Note: the PDK is modified. The flow below ran on ASAP7 with modified .lib files, in which the cells' delays, pin capacitances and power were randomly rescaled. The results are therefore not those of the original ASAP7. The other PDK files (.lef, .gds, wire RC) are unchanged.

## config.mk

```make
export PLATFORM = asap7
export DESIGN_NAME = fifo_rd_drain
export DESIGN_NICKNAME = d
export VERILOG_FILES = /design/src/rtl/fifo_rd_drain.sv
export SDC_FILE = /design/constraint.sdc
export NUM_CORES = 1
export LEC_CHECK = 0
export BC_NLDM_LIB_FILES = /design/modified/asap7sc7p5t_AO_RVT_FF_nldm_211120.lib /design/modified/asap7sc7p5t_INVBUF_RVT_FF_nldm_220122.lib /design/modified/asap7sc7p5t_OA_RVT_FF_nldm_211120.lib /design/modified/asap7sc7p5t_SIMPLE_RVT_FF_nldm_211120.lib /design/modified/asap7sc7p5t_SEQ_RVT_FF_nldm_220123.lib
export CAP_MARGIN = 0
export CORE_ASPECT_RATIO = 1.4
export CORE_UTILIZATION = 55
export CORNER = BC
export CTS_CLUSTER_DIAMETER = 5
export DETAILED_ROUTE_END_ITERATION = 6
export DONT_BUFFER_PORTS = 1
export PLACE_DENSITY = 0.72
export SLEW_MARGIN = 30
export SYNTH_ARGS = -nofsm -noshare
export SYNTH_HDL_FRONTEND = slang
export SYNTH_SLANG_ARGS = --single-unit
```

## constraint.sdc

```tcl
# times in ps, capacitances in fF
create_clock -name rclk -period 280 [get_ports rclk]
set_clock_uncertainty 15 [all_clocks]
set_input_delay 28 -clock rclk [delete_from_list [all_inputs] [get_ports rclk]]
set_output_delay 28 -clock rclk [all_outputs]
set_load 1 [all_outputs]
```

## src/rtl/fifo_rd_drain.sv

```systemverilog
// rtl/fifo_rd_drain.sv - drains the async FIFO read port into a burst-framed valid/ready stream
// Bursts are never cut short: dropping en mid-burst finishes fetching the burst, then drains.
module fifo_rd_drain #(
  parameter int datawidth = 8,
  parameter int burst_len = 4,
  parameter int cnt_width = 16
) (
  input  logic                 rclk,
  input  logic                 rrst_n,
  input  logic                 en,
  input  logic                 rempty,
  input  logic [datawidth-1:0] rdata,
  output logic                 rinc,
  output logic [datawidth-1:0] m_data,
  output logic                 m_valid,
  input  logic                 m_ready,
  output logic                 m_last,
  output logic                 busy,
  output logic [cnt_width-1:0] words_out
);

  localparam int bw = (burst_len > 1) ? $clog2(burst_len) : 1;
  localparam logic [bw-1:0] last_idx = bw'(burst_len - 1);

  localparam logic [1:0] IDLE   = 2'd0;
  localparam logic [1:0] RUN    = 2'd1;
  localparam logic [1:0] FINISH = 2'd2;
  localparam logic [1:0] DRAIN  = 2'd3;

  logic [1:0]           state_q, state_d;
  logic [1:0]           occ_q, occ_d;
  logic [datawidth-1:0] head_q, head_d;
  logic [datawidth-1:0] tail_q, tail_d;
  logic [bw-1:0]        fcnt_q, fcnt_d;
  logic [bw-1:0]        dcnt_q, dcnt_d;
  logic [cnt_width-1:0] words_q, words_d;
  logic                 push, pop;

  // Fetch depends only on registered state and the FIFO flag, never on m_ready or en.
  assign rinc      = ((state_q == RUN) || (state_q == FINISH)) && !rempty && (occ_q != 2'd2);
  assign push      = rinc;
  assign m_valid   = (occ_q != 2'd0);
  assign pop       = m_valid && m_ready;
  assign m_data    = head_q;
  assign m_last    = m_valid && (dcnt_q == last_idx);
  assign busy      = (state_q != IDLE);
  assign words_out = words_q;

  always_comb begin
    head_d = head_q;
    tail_d = tail_q;
    occ_d  = occ_q;
    case ({push, pop})
      2'b10: begin
        if (occ_q == 2'd0) head_d = rdata;
        else               tail_d = rdata;
        occ_d = occ_q + 2'd1;
      end
      2'b01: begin
        head_d = tail_q;
        occ_d  = occ_q - 2'd1;
      end
      2'b11: begin
        if (occ_q == 2'd1) begin
          head_d = rdata;
        end else begin
          head_d = tail_q;
          tail_d = rdata;
        end
      end
      default: ;
    endcase
  end

  always_comb begin
    fcnt_d  = fcnt_q;
    dcnt_d  = dcnt_q;
    words_d = words_q;
    state_d = state_q;
    if (push) fcnt_d = (fcnt_q == last_idx) ? '0 : fcnt_q + bw'(1);
    if (pop) begin
      dcnt_d  = (dcnt_q == last_idx) ? '0 : dcnt_q + bw'(1);
      words_d = words_q + cnt_width'(1);
    end
    case (state_q)
      IDLE:    if (en) state_d = RUN;
      RUN:     if (!en) state_d = (fcnt_d == '0) ? DRAIN : FINISH;
      FINISH:  if (push && (fcnt_q == last_idx)) state_d = DRAIN;
      DRAIN:   if (occ_d == 2'd0) state_d = IDLE;
      default: state_d = IDLE;
    endcase
  end

  always_ff @(posedge rclk or negedge rrst_n) begin
    if (!rrst_n) begin
      state_q <= IDLE;
      occ_q   <= 2'd0;
      head_q  <= '0;
      tail_q  <= '0;
      fcnt_q  <= '0;
      dcnt_q  <= '0;
      words_q <= '0;
    end else begin
      state_q <= state_d;
      occ_q   <= occ_d;
      head_q  <= head_d;
      tail_q  <= tail_d;
      fcnt_q  <= fcnt_d;
      dcnt_q  <= dcnt_d;
      words_q <= words_d;
    end
  end

endmodule

```

## asap7_excerpts/config.mk

```make
# Some lines of asap7/config.mk
# A value set with ?= is a default, which the design's own settings replace.
export DONT_USE_CELLS          = *x1p*_ASAP7* *xp*_ASAP7*
export DONT_USE_CELLS          += SDF* ICG*
export MIN_ROUTING_LAYER       ?= M2
export MIN_CLK_ROUTING_LAYER   ?= M4
export MAX_ROUTING_LAYER       ?= M7
```

## asap7_excerpts/tech.lef

```lef
# Some lines of asap7/lef/asap7_tech_1x_201209.lef
LAYER M1
  TYPE ROUTING ;
  DIRECTION VERTICAL ;
  PITCH 0.036 ;
  WIDTH 0.018 ;
END M1
LAYER M2
  TYPE ROUTING ;
  DIRECTION HORIZONTAL ;
  WIDTH 0.018 ;
  PITCH 0.045 0.036 ;
END M2
LAYER M3
  TYPE ROUTING ;
  DIRECTION VERTICAL ;
  PITCH 0.036 ;
  WIDTH 0.018 ;
END M3
LAYER M4
  TYPE ROUTING ;
  DIRECTION HORIZONTAL ;
  PITCH 0.048 ;
  WIDTH 0.024 ;
END M4
LAYER M5
  TYPE ROUTING ;
  DIRECTION VERTICAL ;
  PITCH 0.048 ;
  WIDTH 0.024 ;
END M5
LAYER M6
  TYPE ROUTING ;
  DIRECTION HORIZONTAL ;
  PITCH 0.064 ;
  WIDTH 0.032 ;
END M6
LAYER M7
  TYPE ROUTING ;
  DIRECTION VERTICAL ;
  PITCH 0.064 ;
  WIDTH 0.032 ;
  TYPE ROUTING ;
  DIRECTION VERTICAL ;
END M7
# Some lines of asap7/lef/asap7sc7p5t_28_R_1x_220121a.lef
SITE asap7sc7p5t
  CLASS CORE ;
  SIZE 0.054 BY 0.270 ;
END asap7sc7p5t
```

## asap7_excerpts/setRC.tcl

```tcl
# Some lines of asap7/setRC.tcl
# kohm/um and fF/um, for estimates until the routed wires are extracted.
set_layer_rc -layer M2 -resistance 4.62311E-02 -capacitance 1.84542E-01
set_layer_rc -layer M3 -resistance 3.63251E-02 -capacitance 1.53955E-01
set_layer_rc -layer M4 -resistance 2.03083E-02 -capacitance 1.89434E-01
set_layer_rc -layer M5 -resistance 1.93005E-02 -capacitance 1.71593E-01
set_layer_rc -layer M6 -resistance 1.18619E-02 -capacitance 1.76146E-01
set_layer_rc -layer M7 -resistance 1.25311E-02 -capacitance 1.47030E-01
set_wire_rc -signal -resistance 3.23151E-02 -capacitance 1.73323E-01
set_wire_rc -clock -resistance 5.13971E-02 -capacitance 1.44549E-01
```

## asap7_excerpts/modified/cells.lib

```liberty
/* Modified .lib (not the original ASAP7 values) */
/* Excerpt of the modified library that the flow read. It holds, for a selection of cell families,
   the type with the most total area after synthesis of the first run. Some cells of the worst setup
   path after layout of the first run are included. Delay tables are given for some arcs of that
   path, cut to the rows and columns near its slews and loads. Of an arc's conditions, only those
   that set its delay on the path are kept. The other tables are samples, cut to their first index
   points. Units and nominal conditions, the same in each file, are given once. Everything else is
   left out. */
/* /design/modified/asap7sc7p5t_AO_RVT_FF_nldm_211120.lib (modified) */
library (asap7sc7p5t_AO_RVT_FF_nldm_211120) {
  delay_model : table_lookup;
  capacitive_load_unit (1,ff);
  leakage_power_unit : "1pW";
  time_unit : "1ps";
  voltage_unit : "1V";
  input_threshold_pct_fall : 50;
  input_threshold_pct_rise : 50;
  nom_voltage : 0.77;
  output_threshold_pct_fall : 50;
  output_threshold_pct_rise : 50;
  slew_lower_threshold_pct_fall : 10;
  slew_lower_threshold_pct_rise : 10;
  slew_upper_threshold_pct_fall : 90;
  slew_upper_threshold_pct_rise : 90;
  lu_table_template (delay_template_7x7_x1) {
    variable_1 : input_net_transition;
    variable_2 : total_output_net_capacitance;
  }
  cell (AOI221x1_ASAP7_75t_R) {
    area : 0.20412;
    leakage_power () {
      value : 32.437;
    }
    pin (Y) {
      direction : output;
      function : "(!A1 * !B1 * !C) + (!A1 * !B2 * !C) + (!A2 * !B1 * !C) + (!A2 * !B2 * !C)";
      max_capacitance : 46.08;
      timing () {
        related_pin : "A1";
        timing_sense : negative_unate;
        timing_type : combinational;
        cell_rise (delay_template_7x7_x1) {
          index_1 ("5, 10, 20");
          index_2 ("0.72, 1.44, 2.88");
          values ( \
            "10.7774, 13.7117, 19.483", \
            "11.8502, 14.8216, 20.6174", \
            "13.4961, 16.6839, 22.5763" \
          );
        }
      }
    }
    pin (A1) {
      direction : input;
      capacitance : 1.02445;
      rise_capacitance : 1.00653;
      fall_capacitance : 1.02445;
    }
    pin (A2) {
      direction : input;
      capacitance : 0.976194;
      rise_capacitance : 0.965715;
      fall_capacitance : 0.976194;
    }
    pin (B1) {
      direction : input;
      capacitance : 1.02696;
      rise_capacitance : 1.01059;
      fall_capacitance : 1.02696;
    }
    pin (B2) {
      direction : input;
      capacitance : 0.984058;
      rise_capacitance : 0.974345;
      fall_capacitance : 0.984058;
    }
    pin (C) {
      direction : input;
      capacitance : 1.00101;
      rise_capacitance : 1.00101;
      fall_capacitance : 0.999774;
    }
  }
}
/* /design/modified/asap7sc7p5t_INVBUF_RVT_FF_nldm_220122.lib (modified) */
library (asap7sc7p5t_INVBUF_RVT_FF_nldm_211120) {
  lu_table_template (delay_template_7x7_x1) {
    variable_1 : input_net_transition;
    variable_2 : total_output_net_capacitance;
  }
  power_lut_template (power_template_7x7_x1) {
    variable_1 : input_transition_time;
    variable_2 : total_output_net_capacitance;
  }
  cell (BUFx2_ASAP7_75t_R) {
    area : 0.0729;
    leakage_power () {
      value : 56.5361;
    }
    pin (Y) {
      direction : output;
      function : "A";
      max_capacitance : 92.16;
      timing () {
        related_pin : "A";
        timing_sense : positive_unate;
        timing_type : combinational;
        cell_rise (delay_template_7x7_x1) {
          index_1 ("5, 10, 20");
          index_2 ("1.44, 2.88");
          values ( \
            "9.23976, 10.905", \
            "10.35, 12.011", \
            "12.3175, 13.9681" \
          );
        }
      }
    }
    pin (A) {
      direction : input;
      capacitance : 0.8194;
      rise_capacitance : 0.8194;
      fall_capacitance : 0.818923;
    }
  }
  cell (INVx1_ASAP7_75t_R) {
    area : 0.04374;
    leakage_power () {
      value : 24.7883;
    }
    pin (Y) {
      direction : output;
      function : "!A";
      max_capacitance : 46.08;
      timing () {
        related_pin : "A";
        timing_sense : negative_unate;
        timing_type : combinational;
        cell_rise (delay_template_7x7_x1) {
          index_1 ("5, 10, 20");
          index_2 ("0.72, 1.44, 2.88");
          values ( \
            "3.55216, 4.90282, 7.54763", \
            "4.56302, 6.05296, 8.68586", \
            "5.99357, 7.97267, 11.0913" \
          );
        }
      }
      internal_power () {
        related_pin : "A";
        rise_power (power_template_7x7_x1) {
          index_1 ("5, 10, 20");
          index_2 ("0.72, 1.44");
          values ( \
            "0.209193, 0.215449", \
            "0.201417, 0.205182", \
            "0.204133, 0.205604" \
          );
        }
      }
    }
    pin (A) {
      direction : input;
      capacitance : 0.765762;
      rise_capacitance : 0.765719;
      fall_capacitance : 0.765762;
    }
  }
}
/* /design/modified/asap7sc7p5t_OA_RVT_FF_nldm_211120.lib (modified) */
library (asap7sc7p5t_OA_RVT_FF_nldm_211120) {
  lu_table_template (delay_template_7x7_x1) {
    variable_1 : input_net_transition;
    variable_2 : total_output_net_capacitance;
  }
  cell (OA211x2_ASAP7_75t_R) {
    area : 0.11664;
    leakage_power () {
      value : 75.8103;
    }
    pin (Y) {
      direction : output;
      function : "(A1 * B * C) + (A2 * B * C)";
      max_capacitance : 92.16;
      timing () {
        related_pin : "C";
        timing_sense : positive_unate;
        timing_type : combinational;
        when : "(A1 * A2 * B)";
        cell_fall (delay_template_7x7_x1) {
          index_1 ("5, 10, 20, 40");
          index_2 ("11.52, 23.04");
          values ( \
            "44.9395, 59.735", \
            "46.571, 61.3687", \
            "50.0761, 64.9067", \
            "57.5466, 72.3531" \
          );
        }
      }
    }
    pin (A1) {
      direction : input;
      capacitance : 0.551989;
      rise_capacitance : 0.547372;
      fall_capacitance : 0.551989;
    }
    pin (A2) {
      direction : input;
      capacitance : 0.581827;
      rise_capacitance : 0.581468;
      fall_capacitance : 0.581827;
    }
    pin (B) {
      direction : input;
      capacitance : 0.445757;
      rise_capacitance : 0.445757;
      fall_capacitance : 0.438897;
    }
    pin (C) {
      direction : input;
      capacitance : 0.456206;
      rise_capacitance : 0.456206;
      fall_capacitance : 0.447925;
    }
  }
  cell (OA21x2_ASAP7_75t_R) {
    area : 0.10206;
    pin (Y) {
      direction : output;
      function : "(A1 * B) + (A2 * B)";
      max_capacitance : 92.16;
      timing () {
        related_pin : "A2";
        timing_sense : positive_unate;
        timing_type : combinational;
        cell_rise (delay_template_7x7_x1) {
          index_1 ("20, 40, 80, 160");
          index_2 ("1.44, 2.88");
          values ( \
            "20.4779, 23.1623", \
            "24.4315, 27.1859", \
            "29.6682, 32.4682", \
            "36.1709, 39.2186" \
          );
        }
      }
    }
    pin (A1) {
      direction : input;
      capacitance : 0.630724;
      rise_capacitance : 0.622322;
      fall_capacitance : 0.630724;
    }
    pin (A2) {
      direction : input;
      capacitance : 0.66146;
      rise_capacitance : 0.66146;
      fall_capacitance : 0.661389;
    }
    pin (B) {
      direction : input;
      capacitance : 0.649047;
      rise_capacitance : 0.649047;
      fall_capacitance : 0.641837;
    }
  }
}
/* /design/modified/asap7sc7p5t_SIMPLE_RVT_FF_nldm_211120.lib (modified) */
library (asap7sc7p5t_SIMPLE_RVT_FF_nldm_250407) {
  lu_table_template (delay_template_7x7) {
    variable_1 : input_net_transition;
    variable_2 : total_output_net_capacitance;
  }
  power_lut_template (power_template_7x7) {
    variable_1 : input_transition_time;
    variable_2 : total_output_net_capacitance;
  }
  cell (AND2x2_ASAP7_75t_R) {
    area : 0.08748;
    cell_leakage_power : 34.728;
    leakage_power () {
      value : 34.728;
    }
    pin (Y) {
      direction : output;
      function : "(A * B)";
      max_capacitance : 92.16;
      timing () {
        related_pin : "A";
        timing_sense : positive_unate;
        timing_type : combinational;
        cell_rise (delay_template_7x7) {
          index_1 ("5, 10, 20");
          index_2 ("1.44, 2.88, 5.76");
          values ( \
            "13.9268, 16.3115, 20.4251", \
            "14.8564, 17.2388, 21.347", \
            "16.5154, 18.9104, 23.0308" \
          );
        }
      }
    }
    pin (A) {
      direction : input;
      capacitance : 0.780427;
      rise_capacitance : 0.780427;
      fall_capacitance : 0.764846;
    }
    pin (B) {
      direction : input;
      capacitance : 0.796275;
      rise_capacitance : 0.795072;
      fall_capacitance : 0.796275;
    }
  }
  cell (NAND2x1_ASAP7_75t_R) {
    area : 0.08748;
    cell_leakage_power : 37.9719;
    leakage_power () {
      value : 37.9719;
    }
    pin (Y) {
      direction : output;
      function : "(!A) + (!B)";
      max_capacitance : 46.08;
      timing () {
        related_pin : "A";
        timing_sense : negative_unate;
        timing_type : combinational;
        cell_rise (delay_template_7x7) {
          index_1 ("20, 40, 80");
          index_2 ("2.88, 5.76, 11.52");
          values ( \
            "13.1348, 18.5163, 29.1884", \
            "17.4158, 23.443, 34.1152", \
            "23.56, 31.4414, 43.9488" \
          );
        }
      }
    }
    pin (A) {
      direction : input;
      capacitance : 1.42425;
      rise_capacitance : 1.42425;
      fall_capacitance : 1.37981;
    }
    pin (B) {
      direction : input;
      capacitance : 1.42633;
      rise_capacitance : 1.4242;
      fall_capacitance : 1.42633;
    }
  }
  cell (NOR3x1_ASAP7_75t_R) {
    area : 0.16038;
    cell_leakage_power : 26.6677;
    leakage_power () {
      value : 26.6677;
    }
    pin (Y) {
      direction : output;
      function : "(!A * !B * !C)";
      max_capacitance : 46.08;
      timing () {
        related_pin : "A";
        timing_sense : negative_unate;
        timing_type : combinational;
        cell_rise (delay_template_7x7) {
          index_1 ("5, 10");
          index_2 ("0.72, 1.44");
          values ( \
            "4.58437, 5.99486", \
            "5.51545, 6.94483" \
          );
        }
      }
    }
    pin (A) {
      direction : input;
      capacitance : 1.55005;
      rise_capacitance : 1.55005;
      fall_capacitance : 1.54496;
    }
    pin (B) {
      direction : input;
      capacitance : 1.50821;
      rise_capacitance : 1.455;
      fall_capacitance : 1.50821;
    }
    pin (C) {
      direction : input;
      capacitance : 1.46578;
      rise_capacitance : 1.40678;
      fall_capacitance : 1.46578;
    }
  }
  cell (OR3x1_ASAP7_75t_R) {
    area : 0.08748;
    cell_leakage_power : 46.5963;
    leakage_power () {
      value : 46.5963;
    }
    pin (Y) {
      direction : output;
      function : "(A) + (B) + (C)";
      max_capacitance : 46.08;
      timing () {
        related_pin : "A";
        timing_sense : positive_unate;
        timing_type : combinational;
        cell_rise (delay_template_7x7) {
          index_1 ("5, 10");
          index_2 ("0.72, 1.44, 2.88");
          values ( \
            "5.79161, 6.99834, 9.26016", \
            "6.60748, 7.81573, 10.0819" \
          );
        }
      }
    }
    pin (A) {
      direction : input;
      capacitance : 0.68638;
      rise_capacitance : 0.68638;
      fall_capacitance : 0.68509;
    }
    pin (B) {
      direction : input;
      capacitance : 0.643846;
      rise_capacitance : 0.631533;
      fall_capacitance : 0.643846;
    }
    pin (C) {
      direction : input;
      capacitance : 0.678581;
      rise_capacitance : 0.664821;
      fall_capacitance : 0.678581;
    }
  }
  cell (TIEHIx1_ASAP7_75t_R) {
    area : 0.04374;
    cell_leakage_power : 0.570798;
    leakage_power () {
      value : 0.570798;
    }
    pin (H) {
      direction : output;
      function : "1";
    }
  }
  cell (XNOR2x2_ASAP7_75t_R) {
    area : 0.16038;
    cell_leakage_power : 120.405;
    leakage_power () {
      value : 120.405;
    }
    pin (Y) {
      direction : output;
      function : "(A * B) + (!A * !B)";
      max_capacitance : 92.16;
      internal_power () {
        related_pin : "B";
        rise_power (power_template_7x7) {
          index_1 ("5, 10, 20");
          index_2 ("1.44, 2.88, 5.76");
          values ( \
            "1.67845, 1.70494, 1.72742", \
            "1.66242, 1.68732, 1.71117", \
            "1.6527, 1.6781, 1.70217" \
          );
        }
      }
    }
    pin (A) {
      direction : input;
      capacitance : 1.37444;
      rise_capacitance : 1.3663;
      fall_capacitance : 1.37444;
    }
    pin (B) {
      direction : input;
      capacitance : 1.28821;
      rise_capacitance : 1.28821;
      fall_capacitance : 1.16614;
    }
  }
  cell (XOR2x2_ASAP7_75t_R) {
    area : 0.16038;
    pin (Y) {
      direction : output;
      function : "(A * !B) + (!A * B)";
      max_capacitance : 92.16;
      timing () {
        related_pin : "A";
        timing_sense : non_unate;
        timing_type : combinational;
        cell_fall (delay_template_7x7) {
          index_1 ("10, 20, 40");
          index_2 ("5.76, 11.52");
          values ( \
            "15.4443, 19.6448", \
            "17.2509, 21.4486", \
            "20.4079, 24.6207" \
          );
        }
      }
    }
    pin (A) {
      direction : input;
      capacitance : 1.2647;
      rise_capacitance : 1.16677;
      fall_capacitance : 1.2647;
    }
    pin (B) {
      direction : input;
      capacitance : 1.37381;
      rise_capacitance : 1.37381;
      fall_capacitance : 1.3655;
    }
  }
}
/* /design/modified/asap7sc7p5t_SEQ_RVT_FF_nldm_220123.lib (modified) */
library (asap7sc7p5t_SEQ_RVT_FF_nldm_220123) {
  lu_table_template (delay_template_7x7) {
    variable_1 : input_net_transition;
    variable_2 : total_output_net_capacitance;
  }
  power_lut_template (passive_power_template_7x1) {
    variable_1 : input_transition_time;
  }
  cell (DFFASRHQNx1_ASAP7_75t_R) {
    area : 0.37908;
    leakage_power () {
      value : 80.0818;
    }
    pin (QN) {
      direction : output;
      function : "IQN";
      max_capacitance : 46.08;
      timing () {
        related_pin : "CLK";
        timing_sense : non_unate;
        timing_type : rising_edge;
        cell_rise (delay_template_7x7) {
          index_1 ("20, 40");
          index_2 ("5.76, 11.52");
          values ( \
            "40.3475, 51.3983", \
            "42.979, 54.0253" \
          );
        }
      }
    }
    pin (CLK) {
      direction : input;
      capacitance : 0.583656;
      rise_capacitance : 0.583656;
      fall_capacitance : 0.583431;
      internal_power () {
        when : "(!D * !RESETN * !SETN * !QN)";
        rise_power (passive_power_template_7x1) {
          index_1 ("5, 10, 20");
          values ( \
            "0.55527, 0.547236, 0.539454" \
          );
        }
      }
    }
    pin (D) {
      direction : input;
      capacitance : 0.723178;
      rise_capacitance : 0.723178;
      fall_capacitance : 0.719793;
    }
    pin (RESETN) {
      direction : input;
      capacitance : 0.931374;
      rise_capacitance : 0.931374;
      fall_capacitance : 0.928351;
    }
    pin (SETN) {
      direction : input;
      capacitance : 1.35077;
      rise_capacitance : 1.34805;
      fall_capacitance : 1.35077;
    }
    ff (IQN,IQNN) {
      clear : "!SETN";
      clocked_on : "CLK";
      next_state : "!D";
      preset : "!RESETN";
    }
  }
}
```

(results with the modified .lib)
Use of the excerpt's cells after synthesis of the first run.
Instances and area: DFFASRHQNx1 (count 40, area 15.163 um^2); XNOR2x2 (count 21, area 3.368 um^2); INVx1 (count 42, area 1.837 um^2); OR3x1 (count 18, area 1.575 um^2); AOI221x1 (count 6, area 1.225 um^2); AND2x2 (count 13, area 1.137 um^2); OA211x2 (count 7, area 0.816 um^2); XOR2x2 (count 3, area 0.481 um^2); BUFx2 (count 5, area 0.364 um^2); NAND2x1 (count 3, area 0.262 um^2); OA21x2 (count 2, area 0.204 um^2); NOR3x1 (count 1, area 0.160 um^2); TIEHIx1 (count 1, area 0.044 um^2); other types (15) (count 55, area 5.774 um^2); total (count 217, area 32.411 um^2).

Slew, load and delay along the final worst setup path of the first run. With extracted wires. A load is pins plus wire; the timer also models wire resistance, so a delay can differ from the table's value at that load.

Path kind: register to register. Launch clock arrival: 30.4 ps.

Arcs: DFFASRHQNx1 (pins CLK to QN, transitions rise to rise, wire delay to the input 0.0 ps, input transition 22.3 ps, load 7.26 fF, cell delay 43.2 ps, output arrival 73.5 ps); XOR2x2 (pins A to Y, transitions rise to fall, wire delay to the input 0.7 ps, input transition 36.2 ps, load 6.17 fF, cell delay 19.8 ps, output arrival 94.1 ps); OA211x2 (pins C to Y, transitions fall to fall, wire delay to the input 0.5 ps, input transition 12.4 ps, load 19.73 fF, cell delay 56.7 ps, output arrival 151.3 ps); NAND2x1 (pins A to Y, transitions fall to rise, wire delay to the input 2.6 ps, input transition 63.3 ps, load 9.79 fF, cell delay 35.6 ps, output arrival 189.6 ps); OA21x2 (pins A2 to Y, transitions rise to rise, wire delay to the input 0.3 ps, input transition 52.4 ps, load 1.06 fF, cell delay 25.3 ps, output arrival 215.2 ps); BUFx2 (pins A to Y, transitions rise to rise, wire delay to the input 0.1 ps, input transition 9.1 ps, load 0.86 fF, cell delay 9.5 ps, output arrival 224.7 ps).

Arrival time: 224.8 ps. Data required time: 288.4 ps. Path slack: 63.5 ps.

(results with the modified .lib)
==> results of run 1 <==
## routing by layer
metal	track usage, %	vias up	routed length (um)
M5	2.40	0	24
M6	0	0	0
M4	2.52	27	49
M1	-	794	-
M3	17.8	125	300
M2	15.2	1153	180
M7	0	-	0
## stage by stage
| stage | hold WS [ps] | setup slack, ps |
|---|---|---|
| final | 1.79 | 63.5 |
| after global routing | 1.32 | 59.0 |
| after CTS | 1.38 | 65.8 |
| after detailed placement | 2.63 | 76.3 |
| after global placement | 2.76 | 77.1 |
| after floorplan | 1.67 | 109 |
## path summary, 6_finish.rpt
kind | startpoint | to | slack (ps)
worst max-delay path | state_q[1] | tail_q[0] | 64
worst min-delay path | m_ready | m_data[0] | 2
worst max register to register | state_q[1] | tail_q[0] | 64
worst min register to register | tail_q[7] | tail_q[7] | 15
max in group asynchronous | rrst_n | tail_q[2] | 211
min in group asynchronous | rrst_n | words_out[1] | 7
## cells in the final DEF, fill, tap and decap left out
| cell type | instances |
|---|---|
| INVx1 | 43 |
| DFFASRHQNx1 | 40 |
| TIEHIx1 | 40 |
| XNOR2x2 | 21 |
| BUFx2 | 20 |
| OR3x1 | 18 |
| AND2x2 | 13 |
| AND3x1 | 13 |
| AOI21x1 | 8 |
| OA211x2 | 7 |
| OR4x1 | 7 |
| AND4x1 | 6 |
| AOI221x1 | 6 |
| OAI21x1 | 5 |
| NAND2x1 | 3 |
| XOR2x2 | 3 |
| OR5x1 | 3 |
| OR2x2 | 3 |
| OA21x2 | 2 |
| AO33x2 | 2 |
| NOR3x1 | 1 |
| AO21x1 | 1 |
| AOI211x1 | 1 |
| NOR2x1 | 1 |
| AO21x2 | 1 |
| AO32x1 | 1 |
| BUFx6f | 1 |
| INVx3 | 1 |
## worst max-delay path, stage by stage (launching register included)
cell and delay [ps]:
DFFASRHQNx1 43, XOR2x2 20, OA211x2 57, NAND2x1 36, OA21x2 25, BUFx2 9
## layout make-up
cell class	count	area (sq um)	share of cell area (%)
Inverter	42	1.84	4.95
Clock inverter	2	0.117	0.315
Tap cell	66	1.92	5.19
Clock buffer	6	0.510	1.38
Multi-Input combinational cell	126	14.7	39.6
Timing Repair Buffer	15	1.09	2.95
Sequential cell	40	15.2	40.9
Tie cell	40	1.75	4.72
## sequential cells by signal (all words and copies together) (netlist names)
name,flops
fcnt_q,2
m_data,8
state_q,2
occ_q,2
words_out,16
dcnt_q,2
tail_q,8
## report_power, final
| part | internal, W | leakage [nW] | switching [W] | total (W) |
|---|---|---|---|---|
| clock | 0.0000406 | 0.276 | 0.0000806 | 0.000121 |
| combinational | 0.000378 | 7.88 | 0.000288 | 0.000666 |
| sequential | 0.000593 | 2.03 | 0.000114 | 0.000707 |
| total | 0.00101 | 10.2 | 0.000483 | 0.00149 |
## kinds of logic (layout without fill, tap and decap cells)
kind of cell | count (synthesis) | after routing | share of synthesized area [%]
other cells | 1 | 40 | 0.135
buf+inv | 50 | 65 | 7.78
flops | 40 | 40 | 46.8
compound gates | 34 | 34 | 14.0
simple gates | 68 | 68 | 19.4
xor+xnor | 24 | 24 | 11.9
==> run summary, run 1 <==
sequential-to-total area share from yosys stat: 46.8%
PortBufs: 0
Setup TNS: 0 ps
pwr dens: 40300 nW/um^2
fin nets: 283
CTS Root Cell: BUFx2
n_diodes: 0
RSZ-0062 raised after global routing: no
post-synthesis average cell area: 0.149 sq um
Final Max Slew Viols: 0
Vias/cell: 6.23
Post-Syn Area: 32.4 sq um
Die Width: 8.49 um
Async SR Flop Fraction: 100%
wire per inst: 1.65 um
Finished Layout Cells: 337
crit-path max FO: 19
Crit path arrival time: 225 ps
Final HPWL DP: 419 um
Tot GR Track Use: 7.83%
gpl congestion: 0.522
Max-slew headroom: 63.0%
FF-to-FF path depth: 5
CP Capture Type: register
post-route cell area: 37.1 sq um
fin crit period: 216 ps
total grt overflow: 0
first-pass GRT wire length: 943 um
Post-Syn Instances: 217
Inst Count DP: 314
leakage: 10.2 nW
CTS Sinks: 40
prevailing post-synth register cell: DFFASRHQNx1
count leader, synth: INVx1
Final Setup Violations: 0
fin util: 64.8%
pin count of the biggest net entering global routing: 41
Initial Util: 56.6%
Hold Fails Final Rpt: 0
total wire length: 555 um
Hold Path Class: input port to register
synth unique cells: 28
Worst setup SP type: register
Post-CTS Setup Repair Bufs: 0
cts repair resizes: 0
period utilization: 77.3%
CTS clock-pin slew for the worst setup and hold paths: 22 ps
Yosys top cell by area: DFFASRHQNx1
CTS Buffer Depth: 2
IO Pins: 41
row cnt: 33
Final Power: 0.00149 W
status: completed
Hold-fix buffers, CTS: 14
number of global-route vias before repair: 2029
DIE HEIGHT: 11.1 um
Seq cells post-synth: 40
top post-synthesis cells by area: DFFASRHQNx1 47%, XNOR2x2 10%, INVx1 5.7%
Core ar.: 57.3 sq um
Crit Path Class: register to register
Iteration-0 DRC Markers: 33
fmax: 4620 MHz
CTS tree: built
worst-skew pair later-pin latency: 30 ps
DRC violations left: 0
share of layout cells above drive strength 1: 27.3%
Placed Area: 35.4 sq um
Worst Hold Depth: 2
Detail Route Antenna Nets: 0
die area: 94.1 sq um
layout filler cell count: 315
Area Growth Syn to Fin: 14.4%
CTS H-tree lvls: 2
Synth warnings: 1
Worst-Margin Slew: 118 ps
area share of the largest cell type after synthesis: 46.8%
CP Data Required Time: 288 ps
Pre-antenna DRT Iters: 3
synth cell count leaders: 42 x INVx1, 40 x DFFASRHQNx1, 21 x XNOR2x2
Max VDD drop: 7.57 mV
max-cap viol count: 0
Vias: 2099
Num CTS Buffers: 5
(Power assumes the default switching activity.)
==> inputs of run 2 (changes only) <==
--- a/config.mk
+++ b/config.mk
@@ -13,7 +13,7 @@
 export CTS_CLUSTER_DIAMETER = 5
 export DETAILED_ROUTE_END_ITERATION = 6
 export DONT_BUFFER_PORTS = 1
-export PLACE_DENSITY = 0.72
+export PLACE_DENSITY = 0.75
 export SLEW_MARGIN = 30
 export SYNTH_ARGS = -nofsm -noshare
 export SYNTH_HDL_FRONTEND = slang
==> constraint.sdc (replaced) <==
# times in ps, capacitances in fF
create_clock -name rclk -period 180 [get_ports rclk]
set_clock_uncertainty 15 [all_clocks]
set_input_delay 18 -clock rclk [delete_from_list [all_inputs] [get_ports rclk]]
set_output_delay 18 -clock rclk [all_outputs]
set_load 1 [all_outputs]
(results with the modified .lib)
==> run summary, run 2 (synthesized netlist as in run 1, its figures left out) <==
crit-path max FO: 8 (-11)
max reg flops: 16 (unchanged)
Reg2Reg Setup Slack: 8 ps (-55 ps)
Detail Route Antenna Nets: 0 (unchanged)
DIE HEIGHT: 11.1 um (unchanged)
RSZ-0062 raised after global routing: no
Vias/cell: 6.20 (-0.41%)
cts repair resizes: 0 (unchanged)
WL M4: 50 um (+2.0%)
Crit Path Class: register to output port
pwr dens: 62300 nW/um^2 (+55%)
Worst setup SP type: register
Die Width: 8.49 um (unchanged)
number of global-route vias before repair: 2180 (+7.4%)
fin nets: 311 (+9.9%)
Final Setup Violations: 0 (unchanged)
Pre-antenna DRT Iters: 2 (-1)
CTS Root Cell: BUFx2
Worst-Margin Slew: 114 ps (-4.22 ps)
wire per inst: 1.60 um (-2.7%)
CTS clock-pin slew for the worst setup and hold paths: 23 ps (about the same)
Hold Fails Final Rpt: 1 (+1)
n_diodes: 0 (unchanged)
Num CTS Buffers: 5 (unchanged)
gpl congestion: 0.516 (-1.1%)
Final Power: 0.00245 W (+64%)
PortBufs: 0 (unchanged)
Hold Slack: -0.255 ps (-2.05 ps)
highest-count cells in the layout ignoring fill and taps: 43 x INVx1, 40 x DFFASRHQNx1, 40 x TIEHIx1
layout filler cell count: 317 (+0.63%)
Max-slew headroom: 64.3% (+1.3 points)
M3 wire length: 329 um (+9.7%)
DRC violations left: 0 (unchanged)
Final Max Slew Viols: 0 (unchanged)
Final HPWL DP: 442 um (+5.5%)
share of layout cells above drive strength 1: 34.1% (+6.8 points)
failing checks: negative hold slack
CP Capture Type: output port
Initial Util: 56.6% (unchanged)
final worst slack: 5.22 ps (-58.3 ps)
die area: 94.1 sq um (unchanged)
max-cap viol count: 0 (unchanged)
row cnt: 33 (unchanged)
Crit path arrival time: 142 ps (-83 ps)
total wire length: 585 um (+5.4%)
Area Growth Syn to Fin: 21.2%
Tot GR Track Use: 8.14% (+0.31 points)
CP Data Required Time: 147 ps (-141 ps)
leakage: 11.3 nW (+11%)
Post-CTS Setup Repair Bufs: 0 (unchanged)
total grt overflow: 0 (unchanged)
fmax: 5720 MHz
most common cell after layout, fill and taps aside: INVx1
first-pass GRT wire length: 979 um (+3.8%)
Setup TNS: 0 ps (unchanged)
Hold-fix buffers, CTS: 31 (+17)
CTS H-tree lvls: 2 (unchanged)
Vias: 2264 (+7.9%)
CTS tree: built
Hold Path Class: input port to async pin
worst-skew pair later-pin latency: 31 ps (about the same)
status: complete, but fails checks
period utilization: 97.1%
CTS Buffer Depth: 2 (unchanged)
CTS Sinks: 40 (unchanged)
pin count of the biggest net entering global routing: 41 (unchanged)
fin crit period: 175 ps
Max VDD drop: 12.7 mV (+68%)
Core ar.: 57.3 sq um (unchanged)
IO Pins: 41 (unchanged)
Place WS: 18.9 ps (-57.3 ps)
wl on M2: 183 um (+1.7%)
Iteration-0 DRC Markers: 66 (+100%)
## run 2: changes by cell type in the layout (fill, tap and decap cells not counted), sizes merged
cell  delta
BUF     +28
## run 2: stage by stage
stage / cells / util, % / area [sq um]
after global placement: 325 / 63.4 / 36.3
after floorplan: 256 / - / 34.1
after global routing: 365 / 68.6 / 39.3
after detailed placement: 325 / 63.4 / 36.3
after CTS: 364 / 68.5 / 39.2
final: 365 / 68.6 / 39.3
## run 2: worst paths after layout
kind                             from           end  cells past startpoint
setup / recovery           state_q[1]          rinc                      3
hold / removal                 rrst_n  words_out[3]                      2
setup reg to reg           state_q[1]     m_data[2]                      5
hold reg to reg             tail_q[7]     tail_q[7]                      1
max in group asynchronous      rrst_n     tail_q[7]                      2
min in group rclk            rdata[2]     tail_q[2]                      4
## run 2: critical path: stages (launching register included)
cell and delay (ps):
DFFASRHQNx1 33, XOR2x2 17, OA211x2 41, BUFx3 18
## run 2: power by group
part,internal (W),total (W),switching (W)
Clock,0.0000632,0.000192,0.000128
Combinational,0.000672,0.00118,0.000506
Sequential,0.000922,0.00108,0.000155
## run 2: area by class of cell
class	instances	area (sq um)	share of cell area [%]
repair buffers	43	3.30	8.39
tie cells	40	1.75	4.45
inverters	42	1.84	4.68
well taps	66	1.92	4.90
clock inverters	2	0.117	0.297
multi-input cells	126	14.7	37.4
flip-flops and latches	40	15.2	38.6
clock buffers	6	0.510	1.30
## run 2: routing by layer
metal	GRT usage, %	vias to the layer above	share of wire, %
M1	-	850	-
M2	16.3	1241	31
M3	18.7	145	56
M4	2.29	28	8.5
M5	1.95	0	3.8
M6	0	0	0
M7	0	-	0
==> inputs of run 3 (changes only) <==
--- a/config.mk
+++ b/config.mk
@@ -6,14 +6,14 @@
 export NUM_CORES = 1
 export LEC_CHECK = 0
 export BC_NLDM_LIB_FILES = /design/modified/asap7sc7p5t_AO_RVT_FF_nldm_211120.lib /design/modified/asap7sc7p5t_INVBUF_RVT_FF_nldm_220122.lib /design/modified/asap7sc7p5t_OA_RVT_FF_nldm_211120.lib /design/modified/asap7sc7p5t_SIMPLE_RVT_FF_nldm_211120.lib /design/modified/asap7sc7p5t_SEQ_RVT_FF_nldm_220123.lib
-export CAP_MARGIN = 0
+export CAP_MARGIN = 20
 export CORE_ASPECT_RATIO = 1.4
 export CORE_UTILIZATION = 55
 export CORNER = BC
 export CTS_CLUSTER_DIAMETER = 5
 export DETAILED_ROUTE_END_ITERATION = 6
 export DONT_BUFFER_PORTS = 1
-export PLACE_DENSITY = 0.75
+export PLACE_DENSITY = 0.81
 export SLEW_MARGIN = 30
 export SYNTH_ARGS = -nofsm -noshare
 export SYNTH_HDL_FRONTEND = slang
==> constraint.sdc (replaced) <==
# times in ps, capacitances in fF
create_clock -name rclk -period 150 [get_ports rclk]
set_clock_uncertainty 15 [all_clocks]
set_input_delay 15 -clock rclk [delete_from_list [all_inputs] [get_ports rclk]]
set_output_delay 15 -clock rclk [all_outputs]
set_load 1 [all_outputs]
(results with the modified .lib)
==> run summary, run 3 (synthesized netlist as in run 1, its figures left out) <==
multi-input logic area: 14.9 sq um (+1.2%)
DRC violations left: 0 (unchanged)
Core ar.: 57.3 sq um (unchanged)
CTS clock-pin slew for the worst setup and hold paths: 22 ps (about the same)
Sw Ratio: 32.0% (-0.24 points)
CTS Sinks: 40 (unchanged)
Placed Area: 37.0 sq um (+1.9%)
Crit Path Class: register to register
Seq pwr share: 41.8% (-2.2 points)
Detail Route Antenna Nets: 0 (unchanged)
WL M4: 61 um (+22%)
PortBufs: 0 (unchanged)
Tot GR Track Use: 8.48% (+0.34 points)
Area Growth Syn to Fin: 26.4%
Combinational Power Share: 49.7% (+1.6 points)
Crit path arrival time: 172 ps (+30 ps)
CTS Buffer Depth: 2 (unchanged)
most common cell after layout, fill and taps aside: INVx1
share of layout cells above drive strength 1: 37.7% (+3.6 points)
hold wc startpoint: rdata[7]
period utilization: 105%
pin count of the biggest net entering global routing: 39 (-4.9%)
fin nets: 325 (+4.5%)
wire per inst: 1.64 um (+2.4%)
layout filler cell count: 295 (-6.9%)
Initial Util: 56.6% (unchanged)
gpl congestion: 0.542 (+5.0%)
crit-path max FO: 4 (-4)
first-pass GRT wire length: 1.01 mm (+3.0%)
Final HPWL DP: 456 um (+3.2%)
Num CTS Buffers: 5 (unchanged)
n_diodes: 0 (unchanged)
total grt overflow: 0 (unchanged)
Final Setup Violations: 4 (+4)
post-route cell area: 41.0 sq um (+4.3%)
die area: 94.1 sq um (unchanged)
Vias/cell: 6.12 (-1.4%)
fin util: 71.6% (+3.0 points)
M3 wire length: 351 um (+6.7%)
RSZ-0062 raised after global routing: yes
Iteration-0 DRC Markers: 42 (-36%)
row cnt: 33 (unchanged)
switching power: 0.000985 W (+25%)
Setup TNS: -21.7 ps (-21.7 ps)
Clk pwr share: 8.5% (+0.7 points)
r2r startpoint: state_q[1]
Die Width: 8.49 um (unchanged)
total wire length: 622 um (+6.3%)
CP Data Required Time: 165 ps (+18 ps)
Max VDD drop: 13.3 mV (+4.7%)
Worst setup SP type: register
fin crit period: 157 ps
Pre-antenna DRT Iters: 3 (+1)
Internal Power: 0.00209 W (+26%)
DIE HEIGHT: 11.1 um (unchanged)
FF+latch area: 15.2 sq um (unchanged)
max-cap viol count: 0 (unchanged)
CP Capture Type: register
number of global-route vias before repair: 2212 (+1.5%)
worst-skew pair later-pin latency: 31 ps (about the same)
highest-count cells in the layout ignoring fill and taps: 42 x INVx1, 40 x BUFx2, 40 x DFFASRHQNx1, 40 x TIEHIx1, 21 x XNOR2x2
failing checks: negative setup slack
Setup crit start: state_q[1]
CTS tree: built
Worst-Margin Slew: 105 ps (-9.09 ps)
CTS Root Cell: BUFx2
Place WS: 1.37 ps (-17.6 ps)
Final Max Slew Viols: 0 (unchanged)
max reg flops: 16 (unchanged)
Max-slew headroom: 67.1% (+2.8 points)
status: complete, but fails checks
Hold Fails Final Rpt: 0 (-1)
CTS H-tree lvls: 2 (unchanged)
fmax: 6370 MHz
leakage: 12.2 nW (+8.5%)
final worst slack: -7.07 ps (-12.3 ps)
Vias: 2318 (+2.4%)
Hold Path Class: input port to register
wl on M2: 189 um (+3.3%)
pwr dens: 75100 nW/um^2 (+21%)
IO Pins: 41 (unchanged)
[run 3: cell count changes in the layout (fill, tap and decap cells not counted)]
cell / change
AND2x2: -2
AND2x4: +2
BUFx2: +3
BUFx3: +8
BUFx6f: +2
BUFx8: +2
INVx1: -1
NAND2x1: -1
NAND2x2: +1
[run 3: final timing paths]
check | endpoint | slack, ps | cells past startpoint
max reg2reg | m_data[0] | -7 | 5
min reg2reg | tail_q[7] | 16 | 1
min | m_data[7] | 0.4 | 4
max | m_data[0] | -7 | 5
max in group asynchronous | words_out[14] | 76 | 4
min in group asynchronous | words_out[12] | 6 | 3
[run 3: routing by layer]
| metal | up-vias | track usage [%] | part of all wire [%] |
|---|---|---|---|
| M1 | 878 | - | - |
| M2 | 1255 | 16.3 | 30 |
| M3 | 151 | 19.8 | 56 |
| M4 | 34 | 2.75 | 9.8 |
| M5 | 0 | 2.04 | 3.1 |
| M6 | 0 | 0 | 0 |
| M7 | - | 0 | 0 |
[run 3: worst max-delay path: stages, from the launching register on]
cell and delay (ps):
DFFASRHQNx1 33, XOR2x2 12, OA211x2 32, BUFx3 14, AO33x2 29, AO21x2 19
[run 3: power groups by stage]
stage	clock network, W	registers (W)	logic, W
2_1_floorplan	0	0.00130	0.00120
3_3_place_gp	0	0.00130	0.00140
3_5_place_dp	0	0.00130	0.00141
4_1_cts	0.000266	0.00129	0.00151
5_1_grt	0.000276	0.00130	0.00158
6_report	0.000263	0.00129	0.00153
[run 3: stage by stage]
step                std cells  total power [W]  hold slack (ps)
floorplan                 256          0.00250            -11.3
global placement          331          0.00270            -10.2
detailed placement        331          0.00272            -10.1
CTS                       375          0.00306            0.383
global route              379          0.00315            0.133
finish                    379          0.00308            0.438
[run 3: final cells by class]
type,instances,share of cell area [%]
clock buffers,7,1.74
flip-flops and latches,40,37.0
tie cells,40,4.27
well taps,66,4.70
inverters,42,4.48
repair buffers,57,11.4
clock inverters,1,0.178
multi-input cells,126,36.3
[run 3: what timing repair did]
item,CTS,global route
pin swaps,2,11
setup endpoints to repair,4,11
gates resized for setup,5,0
endpoints found under the hold margin,68,0
gates cloned,0,1
hold buffers,34,0
setup buffers,2,4
